$ cat src/rtl/aes_pkg.sv
// -----------------------------------------------------------------------------
// aes_pkg
// Shared AES definitions for the round datapath:
//   AES_POLY          - reduction constant for GF(2^8) modulo x^8+x^4+x^3+x+1
//   byte_t / column_t - one state byte / one 4-byte column (row 0 in the MSBs)
//   MODE_FWD/MODE_INV - MixColumns direction select values
//   state_t           - mix_columns_engine FSM encoding
//   xtime / gf_mul    - constant GF(2^8) helpers built from xtime chains
// -----------------------------------------------------------------------------
package aes_pkg;

   localparam logic [7:0] AES_POLY = 8'h1B;

   typedef logic [7:0]  byte_t;
   typedef logic [31:0] column_t;

   localparam logic MODE_FWD = 1'b0;
   localparam logic MODE_INV = 1'b1;

   typedef enum logic [1:0] {
      ST_IDLE = 2'd0,
      ST_BUSY = 2'd1,
      ST_DONE = 2'd2
   } state_t;

   // Multiply by x: shift left, fold the carried-out bit back in via AES_POLY.
   function automatic byte_t xtime(input byte_t b);
      return {b[6:0], 1'b0} ^ (b[7] ? AES_POLY : 8'h00);
   endfunction

   // Multiply by an arbitrary constant: XOR of the xtime powers selected by k.
   function automatic byte_t gf_mul(input byte_t b, input byte_t k);
      byte_t acc;
      byte_t pwr;
      acc = '0;
      pwr = b;
      for (int i = 0; i < 8; i++) begin
         if (k[i]) acc = acc ^ pwr;
         pwr = xtime(pwr);
      end
      return acc;
   endfunction

endpackage

$ cat src/rtl/mix_single_column.sv
// -----------------------------------------------------------------------------
// mix_single_column
// Purely combinational MixColumns on one 32-bit column.
//   mode    in   MODE_FWD: matrix 02 03 01 01, MODE_INV: matrix 0E 0B 0D 09
//   col_in  in   column, row 0 in bits [31:24]
//   col_out out  transformed column, same byte order
// Every product is an XOR of x, x2, x4, x8 (repeated xtime) so no tables are
// needed and the path adds no latency.
// -----------------------------------------------------------------------------
module mix_single_column
   import aes_pkg::*;
(
   input  logic    mode,
   input  column_t col_in,
   output column_t col_out
);

   byte_t a  [4];
   byte_t x2 [4];
   byte_t x4 [4];
   byte_t x8 [4];

   for (genvar r = 0; r < 4; r++) begin : g_pow
      assign a[r]  = col_in[31-8*r -: 8];
      assign x2[r] = xtime(a[r]);
      assign x4[r] = xtime(x2[r]);
      assign x8[r] = xtime(x4[r]);
   end

   // Each matrix row is the previous one rotated right, so output row r uses
   // the coefficient sequence starting at input row r.
   for (genvar r = 0; r < 4; r++) begin : g_row
      localparam int R1 = (r + 1) % 4;
      localparam int R2 = (r + 2) % 4;
      localparam int R3 = (r + 3) % 4;

      byte_t fwd;
      byte_t inv;

      // 02*a0 ^ 03*a1 ^ a2 ^ a3
      assign fwd = x2[r] ^ (x2[R1] ^ a[R1]) ^ a[R2] ^ a[R3];
      // 0E*a0 ^ 0B*a1 ^ 0D*a2 ^ 09*a3
      assign inv = (x8[r]  ^ x4[r]  ^ x2[r])
                 ^ (x8[R1] ^ x2[R1] ^ a[R1])
                 ^ (x8[R2] ^ x4[R2] ^ a[R2])
                 ^ (x8[R3] ^ a[R3]);

      assign col_out[31-8*r -: 8] = (mode == MODE_INV) ? inv : fwd;
   end

endmodule

$ cat src/rtl/mix_columns_engine.sv
// -----------------------------------------------------------------------------
// mix_columns_engine
// Handshaked AES MixColumns (forward or inverse, chosen per block) working on
// COLS_PER_CYCLE columns per clock; a block takes 4/COLS_PER_CYCLE BUSY cycles.
//   CLK       in   clock, rising edge
//   RST       in   asynchronous active-high reset
//   IN_VALID  in   INPUT/MODE valid
//   IN_READY  out  a block can be accepted (0 while RST is high)
//   MODE      in   0 forward, 1 inverse; sampled only on accept
//   INPUT     in   [0:127] state, byte k = INPUT[8k:8k+7], column c = [32c:32c+31]
//   OUT_VALID out  OUTPUT holds a finished block
//   OUT_READY in   downstream takes OUTPUT
//   OUTPUT    out  [0:127] transformed state, same ordering as INPUT
//   BUSY      out  high while columns are being transformed
// -----------------------------------------------------------------------------
module mix_columns_engine
   import aes_pkg::*;
#(
   parameter int COLS_PER_CYCLE = 1
)
(
   input  logic         CLK,
   input  logic         RST,
   input  logic         IN_VALID,
   output logic         IN_READY,
   input  logic         MODE,
   input  logic [0:127] INPUT,
   output logic         OUT_VALID,
   input  logic         OUT_READY,
   output logic [0:127] OUTPUT,
   output logic         BUSY
);

   localparam int NUM_GROUPS = 4 / COLS_PER_CYCLE;

   if (COLS_PER_CYCLE != 1 && COLS_PER_CYCLE != 2 && COLS_PER_CYCLE != 4) begin : g_bad_cols
      $error("mix_columns_engine: COLS_PER_CYCLE must be 1, 2 or 4");
   end

   state_t       cur_q, nxt;
   logic [1:0]   grp_q;
   logic         mode_q;
   logic [0:127] state_q, state_d;
   logic         ready_raw;
   logic         load;
   logic         last_grp;

   assign last_grp = (grp_q == 2'(NUM_GROUPS - 1));

   // ---------------------------------------------------------------------------
   // Column datapath: lane j works on column g*P + j of the state register.
   // ---------------------------------------------------------------------------
   logic [1:0] col_idx  [COLS_PER_CYCLE];
   column_t    lane_in  [COLS_PER_CYCLE];
   column_t    lane_out [COLS_PER_CYCLE];

   for (genvar j = 0; j < COLS_PER_CYCLE; j++) begin : g_lane
      assign col_idx[j] = 2'(int'(grp_q) * COLS_PER_CYCLE + j);
      assign lane_in[j] = state_q[{col_idx[j], 5'd0} +: 32];

      mix_single_column u_col (
         .mode    (mode_q),
         .col_in  (lane_in[j]),
         .col_out (lane_out[j])
      );
   end

   // Columns outside the active group keep their value.
   always_comb begin
      state_d = state_q;
      if (load) begin
         state_d = INPUT;
      end else if (cur_q == ST_BUSY) begin
         for (int j = 0; j < COLS_PER_CYCLE; j++) begin
            state_d[{col_idx[j], 5'd0} +: 32] = lane_out[j];
         end
      end
   end

   // ---------------------------------------------------------------------------
   // FSM next state and outputs
   // ---------------------------------------------------------------------------
   // NOTE: every output of this block gets a default before the case so no
   // path leaves it unassigned; otherwise a latch would be inferred.
   always_comb begin
      nxt       = cur_q;
      ready_raw = 1'b0;
      OUT_VALID = 1'b0;
      BUSY      = 1'b0;
      unique case (cur_q)
         ST_IDLE: begin
            ready_raw = 1'b1;
            if (IN_VALID) nxt = ST_BUSY;
         end
         ST_BUSY: begin
            BUSY = 1'b1;
            if (last_grp) nxt = ST_DONE;
         end
         ST_DONE: begin
            OUT_VALID = 1'b1;
            // Retiring the finished block frees the engine this same cycle.
            ready_raw = OUT_READY;
            if (OUT_READY) nxt = IN_VALID ? ST_BUSY : ST_IDLE;
         end
         default: nxt = ST_IDLE;
      endcase
   end

   // The FSM is already in IDLE during reset, so reset is masked in explicitly.
   assign IN_READY = ready_raw & ~RST;
   assign load     = IN_VALID & IN_READY;
   assign OUTPUT   = state_q;

   // ---------------------------------------------------------------------------
   // Registers
   // ---------------------------------------------------------------------------
   // NOTE: state is updated with non-blocking assignments so every register
   // samples pre-edge values, independent of process evaluation order.
   always_ff @(posedge CLK or posedge RST) begin
      if (RST) begin
         cur_q   <= ST_IDLE;
         grp_q   <= 2'd0;
         mode_q  <= MODE_FWD;
         // NOTE: the 128-bit state register is reset, unlike a RAM array,
         // because OUTPUT must read zero as soon as RST rises.
         state_q <= '0;
      end else begin
         cur_q   <= nxt;
         state_q <= state_d;
         if (load) begin
            mode_q <= MODE;
            grp_q  <= 2'd0;
         end else if (cur_q == ST_BUSY) begin
            grp_q <= last_grp ? 2'd0 : grp_q + 2'd1;
         end
      end
   end

endmodule

$ cat config.mk
export PLATFORM = ihp-sg13g2
export DESIGN_NAME = mix_columns_engine
export DESIGN_NICKNAME = d
export VERILOG_FILES = /design/src/rtl/aes_pkg.sv /design/src/rtl/mix_single_column.sv /design/src/rtl/mix_columns_engine.sv
export SDC_FILE = /design/constraint.sdc
export NUM_CORES = 1
export LEC_CHECK = 0
export BUFFER_PORTS_ARGS = -buffer_cell sg13g2_buf_4
export CAP_MARGIN = 20
export CORE_ASPECT_RATIO = 0.6
export CORE_UTILIZATION = 30
export DETAILED_ROUTE_END_ITERATION = 8
export SYNTH_ARGS = -nofsm -noshare
export SYNTH_HDL_FRONTEND = slang
export SYNTH_SLANG_ARGS = --single-unit
export TNS_END_PERCENT = 5
$ cat constraint.sdc
create_clock -name CLK -period 4.6 [get_ports CLK]
set_clock_uncertainty 0.05 [all_clocks]
set_input_delay 0.69 -clock CLK [delete_from_list [all_inputs] [get_ports CLK]]
set_output_delay 0.69 -clock CLK [all_outputs]
set_load 0.005 [all_outputs]
==> impl_metrics.csv, run 1 <==
group,metric,value,unit
detailed_routing,drt.antenna.violating_nets,0,
floorplan,die_height,222.6,µm
final_layout,antennaDiodeCount,0,
final_layout,nets,1537,
floorplan,die_area,77370,µm²
timing,clock.fmax,326.2,MHz
floorplan,core,57790,µm²
clock_tree,cts_buffers,49,
timing,worst_pin_slew,696.1,ps
global_routing,grt_overflow_total,0,
worst_hold_path,min_path_type,"register to register",
worst_setup_path,crit_fanout,8,
final_layout,fill_cells,3553,
global_routing,grt_pass1_wl,81810,µm
detailed_routing,first_pass_iters,5,
clock_tree,path_clk_slew,20,ps
timing,setup_viol,0,
timing,finalHoldViolations,0,
worst_setup_path,path_cells,"buf_2, buf_1, mux4_1, xnor2_1, xnor2_1, xnor2_1, xnor2_1, a21oi_1, xnor2_1, a21o_1",
timing,slew_headroom,72.24,%
clock_tree,clock_latency,300,ps
timing,fin_crit,3065,ps
timing,drv_fanout,1,
logic_synthesis,ys_seq_area_share,37.04,%
worst_setup_path,max_stage_delay,460,ps
worst_setup_path,worstPathArrival,3180,ps
status,violations,"max-fanout violations",
final_layout,multi_input_area,9945,µm²
worst_setup_path,critical_path_class,"register to register",
clock_tree,cts_root_buffer,"buf_16",
detailed_routing,vias_per_cell,6.504,
worst_setup_path,cp-start-kind,"register",
placement,portBuffers,263,
timing,drv_slew,0,
timing,finalCritPeriodShare,66.64,%
detailed_routing,wirelength,57050,µm
clock_tree,cts_setup_buffers,0,
floorplan,fp.dieW,347.6,µm
global_routing,antenna_found_initial,0,
worst_setup_path,endpoint_kind,"register",
logic_synthesis,synth_area,17590,µm²
floorplan,rows,49,
status,outcome,"complete, but fails checks",
clock_tree,cts_tree,"built",
final_layout,drive_gt1_share,22.32,%
clock_tree,cts_hold_buf,0,
detailed_routing,routedWlPerCell,40.55,µm
detailed_routing,drt_iter0_markers,590,
placement,gp_congestion,0.5934,
worst_setup_path,crit_family,"XOR/XNOR gates",
floorplan,nWellTaps,0,
final_layout,syn2layout_area_growth,33.82,%
placement,hpwl,47170,µm
timing,rsz0062_at_grt,"no",
logic_synthesis,synth_seq_cells,133,
logic_synthesis,syn_nets,1208,
logic_synthesis,ys_types,30,
global_routing,grt_max_degree,17,
clock_tree,cts_resized,0,
worst_setup_path,cpMostUsedCell,"xnor2_1",
worst_setup_path,cp.required,4720,ps
clock_tree,clk_path_buf_depth,3,
detailed_routing,route.detailed.drc,0,
worst_setup_path,worst_path_max_delay_cell,"mux4_1",
worst_setup_path,crit_buf_inv,2,
final_layout,register_area,6516,µm²
clock_tree,cts.sinks,133,
floorplan,initial_core_util,30.44,%
logic_synthesis,ys_warn_count,1,
logic_synthesis,netlist_instances,1075,
logic_synthesis,postSynthAreaPerCell,16.36,µm²
global_routing,grt_pass1_vias,9770,
global_routing,grt_usage,9.516,%
detailed_routing,vias,9151,
flow_run,cap_violations,0,
timing,tns,0,ps
clock_tree,h-tree-depth,5,
floorplan,ios,264,
==> area by class of cell <==
cell class	instances	share of cell area, %
clock buffers	49	9.442
clock inverters	5	0.1156
inverters	40	0.9249
multi-input cells	808	42.25
flip-flops and latches	133	27.68
repair buffers	372	19.59
==> metal layers <==
metal | wire, µm | GRT usage [%]
Metal3 | 28550 | 17.25
Metal5 | 22 | 0
Metal2 | 27420 | 21.07
Metal4 | 1060 | 0.08463
==> registers in the layout, summed over array words and instances (netlist names) <==
register  count
OUTPUT      128
cur_q         2
mode_q        1
grp_q         2
==> tightest hold or removal path: cells and delay by family, from the launching register on <==
| family | cells | cell delay, ps |
|---|---|---|
| AO/OA/AOI/OAI | 1 | 50 |
| buffers and inverters | 1 | 40 |
| flip-flops | 1 | 180 |
==> synth_stat cells <==
master | instances | share of area, %
and3_1 | 38 | 2.7
buf_8 | 5 | 0.67
nand3_1 | 42 | 2.2
nor4_1 | 2 | 0.12
nand3b_1 | 6 | 0.43
and2_1 | 6 | 0.31
nand4_1 | 10 | 0.62
buf_2 | 15 | 0.77
inv_1 | 40 | 1.2
mux2_1 | 22 | 2.3
nand2_1 | 60 | 2.5
or2_1 | 5 | 0.26
a221oi_1 | 9 | 0.74
buf_16 | 3 | 0.77
a21oi_1 | 69 | 3.6
nor2_1 | 37 | 1.5
a22oi_1 | 34 | 2.1
xor2_1 | 45 | 3.7
dfrbpq_1 | 133 | 37
a21o_1 | 7 | 0.51
xnor2_1 | 198 | 16
nor2b_1 | 6 | 0.31
nand2b_1 | 29 | 1.5
buf_1 | 70 | 2.9
nor3_1 | 17 | 0.88
o21ai_1 | 129 | 6.7
mux4_1 | 32 | 6.9
or3_1 | 3 | 0.22
or4_1 | 2 | 0.17
buf_4 | 1 | 0.083
==> per-stage QoR <==
stage	util, %	hold slack (ps)	instances	setup WS (ps)	cell area [µm²]
3_3_place_gp	36.84	253.3	1353	1685	21290
3_5_place_dp	36.84	251.9	1353	1615	21290
2_1_floorplan	-	232.4	1075	654.6	17590
5_1_grt	40.73	281.0	1407	1382	23540
6_report	40.73	256.3	1407	1535	23540
4_1_cts	40.73	262.7	1407	1619	23540
==> worst paths after layout <==
path | from | endpoint | slack, ps | depth (start not counted)
max | grp_q[1] | OUTPUT[110] | 1530 | 10
min | OUTPUT[11] | OUTPUT[11] | 260 | 2
max reg2reg | grp_q[1] | OUTPUT[110] | 1530 | 10
min reg2reg | OUTPUT[11] | OUTPUT[11] | 260 | 2
max in group asynchronous | RST | OUTPUT[70] | 2750 | 6
min in group asynchronous | RST | OUTPUT[65] | 680 | 2
==> layout by cell type, fill, tap and decap left out, drive strengths merged, types with 7 or more instances in the layout <==
master	count
inv	45
mux2	22
buf	421
nor2	37
nand4	10
and3	38
a21oi	69
nor3	17
o21ai	129
a22oi	34
a21o	7
a221oi	9
mux4	32
dfrbpq	133
nand2	60
nand2b	29
xor2	45
nand3	42
xnor2	198
==> logic make-up after synthesis <==
| family | Yosys count | share of synthesized area, % |
|---|---|---|
| buf+inv | 134 | 6.426 |
| flops | 133 | 37.04 |
| mux | 54 | 9.201 |
| xor+xnor | 243 | 20.05 |
| simple gates | 263 | 13.72 |
| compound gates | 248 | 13.56 |
Power of run 1 is left out: the tool's default activity adds up to more than one toggle a clock period on the data nets, which glitch-free logic cannot reach.
==> run 2: changes to the inputs <==
==> constraint.sdc (replaced) <==
create_clock -name CLK -period 2.8 [get_ports CLK]
set_clock_uncertainty 0.05 [all_clocks]
set_input_delay 0.42 -clock CLK [delete_from_list [all_inputs] [get_ports CLK]]
set_output_delay 0.42 -clock CLK [all_outputs]
set_load 0.005 [all_outputs]
==> run 2 against run 1 <==
Compared with the run above: the run still ends with max-fanout violations unresolved; critical endpoint is now OUTPUT[12]; maximum frequency is 17% higher; via count is 2.6% higher; sequential share of layout area fell by 0.36 points; clock-buffer cell count is the same; worst setup slack lost 1400 ps; flip-flop and latch count did not move; wire length up 1.2%; final cell count increased by 2.6%; non-clock buffer count increased by 37; hold slack lost 12 ps; die area did not move; largest cell class unchanged.
==> impl_metrics.csv, run 2 (synthesis gave the netlist of run 1 again) <==
group,metric,value,unit
placement,pre_cts_ws,246.0,ps
timing,rsz0062_at_grt,"no",
timing,fin_ws,173.7,ps
final_layout,nets,1574,
timing,holdWs,244.5,ps
worst_setup_path,path_cells,"buf_1, mux4_1, xnor2_1, xnor2_1, xor2_1, nand2b_1, mux2_1, buf_1, or3_1, nand4_1",
floorplan,nWellTaps,0,
clock_tree,h-tree-depth,5,
timing,finalCritPeriodShare,93.80,%
clock_tree,cts_setup_buffers,0,
final_layout,drive_gt1_share,22.71,%
worst_setup_path,worstPathArrival,2720,ps
global_routing,grt_usage,9.611,%
timing,drv_fanout,1,
status,violations,"max-fanout violations",
floorplan,rows,49,
final_layout,finish.utilization,41.27,%
worst_setup_path,worst_path_max_delay_cell,"mux4_1",
global_routing,grt_pass1_vias,9801,
floorplan,fp.dieW,347.6,µm
clock_tree,cts_resized,0,
final_layout,register_area,6516,µm²
final_layout,antennaDiodeCount,0,
worst_setup_path,max_stage_delay,400,ps
detailed_routing,route.detailed.drc,0,
clock_tree,cts_buffers,49,
final_layout,multi_input_area,9945,µm²
global_routing,antenna_found_initial,0,
timing,drv_slew,0,
worst_setup_path,crit_fanout,8,
timing,finalHoldViolations,0,
global_routing,grt_pass1_wl,82290,µm
timing,slew_headroom,77.77,%
final_layout,final_cell_mix,"buf_4, xnor2_1, dfrbpq_1, buf_1, o21ai_1",
floorplan,initial_core_util,30.44,%
final_layout,syn2layout_area_growth,35.59,%
detailed_routing,vias_per_cell,6.500,
clock_tree,cts_root_buffer,"buf_16",
clock_tree,clk_path_buf_depth,3,
detailed_routing,wirelength,57770,µm
floorplan,die_area,77370,µm²
worst_setup_path,cp-start-kind,"register",
timing,worst_pin_slew,557.4,ps
worst_hold_path,min_path_type,"input pin to register",
clock_tree,clock_latency,290,ps
final_layout,mostFrequentLayoutCell,"buf_4",
global_routing,grt_max_degree,17,
placement,gp_congestion,0.5978,
floorplan,core,57790,µm²
timing,tns,0,ps
detailed_routing,vias,9386,
timing,fin_crit,2626,ps
detailed_routing,drt_iter0_markers,592,
global_routing,grt_overflow_total,0,
final_layout,fill_cells,3554,
clock_tree,cts_tree,"built",
floorplan,ios,264,
clock_tree,cts_hold_buf,0,
worst_setup_path,cp.required,2890,ps
detailed_routing,first_pass_iters,4,
timing,setup_viol,0,
detailed_routing,drt.antenna.violating_nets,0,
timing,clock.fmax,380.8,MHz
placement,portBuffers,263,
status,outcome,"complete, but fails checks",
worst_setup_path,endpoint_kind,"register",
worst_setup_path,critical_path_class,"register to register",
detailed_routing,routedWlPerCell,40.00,µm
floorplan,die_height,222.6,µm
final_layout,largest_reg_flops,128,
clock_tree,cts.sinks,133,
flow_run,cap_violations,0,
placement,hpwl,48030,µm
clock_tree,path_clk_slew,20,ps
==> run 2: cell count changes in the layout (fill, tap and decap cells not counted) <==
| cell | change |
|---|---|
| buf_4 | +3 |
| buf_1 | +24 |
| inv_2 | +1 |
| inv_1 | -1 |
| buf_2 | +10 |
==> run 2: final timing paths <==
kind	slack, ps	depth (start not counted)	from	to
setup / recovery	170	10	grp_q[0]	OUTPUT[12]
hold / removal	240	3	INPUT[23]	OUTPUT[23]
setup reg to reg	170	10	grp_q[0]	OUTPUT[12]
hold reg to reg	270	2	OUTPUT[51]	OUTPUT[51]
max in group asynchronous	1060	7	RST	OUTPUT[87]
min in group asynchronous	550	3	RST	OUTPUT[41]
==> run 2: stage by stage <==
stage | instances | area [µm²]
2_1_floorplan | 1075 | 17590
3_3_place_gp | 1390 | 21600
3_5_place_dp | 1390 | 21600
4_1_cts | 1444 | 23850
5_1_grt | 1444 | 23850
6_report | 1444 | 23850
==> run 2: area by class of cell <==
| type | instances | share of cell area [%] |
|---|---|---|
| Clock buffer | 49 | 9.319 |
| Inverter | 40 | 0.9205 |
| Multi-Input combinational cell | 808 | 41.70 |
| Sequential cell | 133 | 27.32 |
| Timing Repair Buffer | 409 | 20.63 |
| Clock inverter | 5 | 0.1141 |
==> run 2: worst max-delay path: cells and delay by family, from the launching register on <==
kind,cells,cell delay [ps]
multiplexers,2,570
flip-flops,1,330
XOR/XNOR,3,660
AND/OR/NAND/NOR,3,400
buffers and inverters,2,480
==> run 2: routing by layer <==
layer	global-route usage (%)	routed length [µm]	vias up
Metal1	-	-	4585
Metal2	21.52	27610	4507
Metal3	16.99	28180	288
Metal4	0.3836	1906	6
Metal5	0.01758	71	-
Power of run 2 is left out for the same reason.
==> run 3: changes to the inputs <==
--- a/config.mk
+++ b/config.mk
@@ -7,10 +7,14 @@
 export LEC_CHECK = 0
 export BUFFER_PORTS_ARGS = -buffer_cell sg13g2_buf_4
 export CAP_MARGIN = 20
+export CELL_PAD_IN_SITES_DETAIL_PLACEMENT = 1
+export CELL_PAD_IN_SITES_GLOBAL_PLACEMENT = 2
 export CORE_ASPECT_RATIO = 0.6
 export CORE_UTILIZATION = 30
 export DETAILED_ROUTE_END_ITERATION = 8
+export PLACE_DENSITY_LB_ADDON = 0.1
 export SYNTH_ARGS = -nofsm -noshare
 export SYNTH_HDL_FRONTEND = slang
+export SYNTH_HIERARCHICAL = 1
 export SYNTH_SLANG_ARGS = --single-unit
 export TNS_END_PERCENT = 5
==> run 3 against run 2 <==
Compared with the run above: the flow still finishes with violations (max-fanout violations); critical path depth is 2 higher; first-iteration DRC count fell by 55%; design area fell by 3.2%; global-route usage is 0.57 points lower; register-to-register slack hardly changed; die area down 3.7%; critical path type unchanged.
==> impl_metrics.csv, run 3 <==
group,metric,value,unit
logic_synthesis,synth_seq_cells,133,
logic_synthesis,netlist_instances,802,
status,violations,"max-fanout violations",
logic_synthesis,postSynthAreaPerCell,21.01,µm²
logic_synthesis,synth_xor_area_share,18.95,%
clock_tree,clock_latency,300,ps
logic_synthesis,yosys.area_share.simple,3.144,%
worst_setup_path,r2r-start,"grp_q[0]",
logic_synthesis,ys_warn_count,4,
flow_run,cap_violations,0,
detailed_routing,drt_iter0_markers,267,
global_routing,grt_usage,9.043,%
timing,finalCritPeriodShare,94.26,%
logic_synthesis,ys.flop_type,"dfrbpq_1",
final_layout,register_area,6516,µm²
final_layout,finish.utilization,41.67,%
worst_setup_path,startpoint,"grp_q[0]",
floorplan,rows,48,
logic_synthesis,ys_seq_area_share,38.66,%
global_routing,grt_max_degree,17,
timing,finalHoldViolations,0,
floorplan,core,55390,µm²
worst_setup_path,critical_path_class,"register to register",
logic_synthesis,synth_comb_area_leader,"multiplexers",
global_routing,antenna_found_initial,0,
worst_hold_path,min_from,"OUTPUT[99]",
timing,slew_headroom,83.52,%
placement,portBuffers,263,
logic_synthesis,yosys-top-cells-count,"mux2_1, xnor2_1, dfrbpq_1, mux4_1, xor2_1",
clock_tree,h-tree-depth,5,
placement,gp_congestion,0.5315,
floorplan,die_height,218.6,µm
worst_hold_path,min_path_type,"register to register",
timing,clock.fmax,378.9,MHz
final_layout,fill_cells,3568,
final_layout,syn2layout_area_growth,36.94,%
global_routing,use_metal3,16.64,%
global_routing,grt_overflow_total,0,
logic_synthesis,yosysTopAreaCell,"dfrbpq_1",
final_layout,largest_reg_flops,128,
status,outcome,"complete, but fails checks",
detailed_routing,wirelength,51060,µm
global_routing,busiest_layer,"Metal2",
logic_synthesis,yosys.cell_count.top_type,"mux2_1",
floorplan,die_area,74540,µm²
final_layout,antennaDiodeCount,0,
detailed_routing,vias_per_cell,6.014,
clock_tree,cts.sinks,133,
floorplan,ios,264,
global_routing,grt_pass1_vias,8366,
worst_setup_path,endpoint_kind,"register",
final_layout,drive_gt1_share,28.55,%
timing,drv_fanout,1,
clock_tree,clk_path_buf_depth,3,
floorplan,initial_core_util,30.43,%
detailed_routing,vias,7120,
logic_synthesis,ys_types,31,
clock_tree,cts_tree,"built",
logic_synthesis,synth_top_area_share,38.66,%
timing,rsz0062_at_grt,"yes",
detailed_routing,route.detailed.drc,0,
timing,worst_pin_slew,413.3,ps
placement,pre_cts_ws,107.1,ps
placement,dp_cells,1125,
detailed_routing,first_pass_iters,4,
global_routing,grt_pass1_wl,73790,µm
placement,hpwl,43230,µm
timing,fin_crit,2639,ps
timing,setup_viol,0,
floorplan,fp.dieW,341.0,µm
worst_setup_path,worstPathArrival,2760,ps
clock_tree,cts_hold_buf,0,
clock_tree,cts_root_buffer,"buf_16",
timing,drv_slew,0,
worst_setup_path,crit_fanout,6,
final_layout,multi_input_area,9312,µm²
worst_setup_path,cp.required,2920,ps
worst_setup_path,cp-start-kind,"register",
logic_synthesis,syn_nets,935,
final_layout,stdcell_count,1184,
detailed_routing,drt.antenna.violating_nets,0,
final_layout,final_cell_mix,"buf_4, mux2_1, xnor2_1, dfrbpq_1, buf_1",
logic_synthesis,synthMuxAreaShare,29.88,%
timing,fin_ws,160.6,ps
global_routing,grt_use_metal4,0,%
final_layout,mostFrequentLayoutCell,"buf_4",
floorplan,nWellTaps,0,
clock_tree,cts_buffers,49,
logic_synthesis,synth_compound_area_share,3.280,%
global_routing,grt_util_metal2,19.74,%
logic_synthesis,ys_top_cells_by_area,"dfrbpq_1, mux2_1, xnor2_1",
clock_tree,path_clk_slew,20,ps
detailed_routing,routedWlPerCell,43.13,µm
logic_synthesis,synth_area,16850,µm²
final_layout,nets,1314,
-- run 3: through the flow --
step / instance area (µm²) / setup TNS [ps] / hold slack [ps]
global placement: 20780 / 0 / 254.1
global route: 23080 / -133.0 / 194.5
finish: 23080 / 0 / 266.5
detailed placement: 20780 / 0 / 259.6
CTS: 23030 / 0 / 229.3
floorplan: 16860 / 0 / 243.6
-- run 3: repair_timing --
action | in CTS | in global routing
resized for setup | 0 | 1
setup buffers | 0 | 5
endpoints found under the setup margin | 0 | 15
-- run 3: per-layer routing --
layer,wire [µm],vias up
Metal2,24880,3388
Metal1,-,3697
Metal3,25900,35
Metal5,0,-
Metal4,278,0
-- run 3: area by class of cell --
type	instances	area share (%)
inverters	25	0.6604
clock buffers	49	9.630
multi-input cells	581	40.35
flip-flops and latches	133	28.23
repair buffers	391	21.01
clock inverters	5	0.1179
-- run 3: worst max-delay path: stages (launching register included) --
cell      delay (ps)
dfrbpq_1         190
buf_4            140
buf_4            140
mux4_1           410
xnor2_1          300
xnor2_1          310
xnor2_1          170
xnor2_1          130
xnor2_1          110
a21oi_1          110
xnor2_1          200
mux2_1           150
mux2_1           120
-- run 3: kinds of logic after synthesis --
kind of cell	Yosys count
flops	133
simple gates	62
buf+inv	88
compound gates	57
mux	242
xor+xnor	220
-- run 3: path summary, 6_finish.rpt --
check                              end  cells after the start  slack [ps]
max reg2reg                 OUTPUT[44]                     12         160
min in group asynchronous     cur_q[0]                      2         430
max                         OUTPUT[44]                     12         160
min reg2reg                 OUTPUT[99]                      2         270
max in group asynchronous  OUTPUT[112]                      5        1530
min                         OUTPUT[99]                      2         270
Power of run 3 is left out for the same reason.
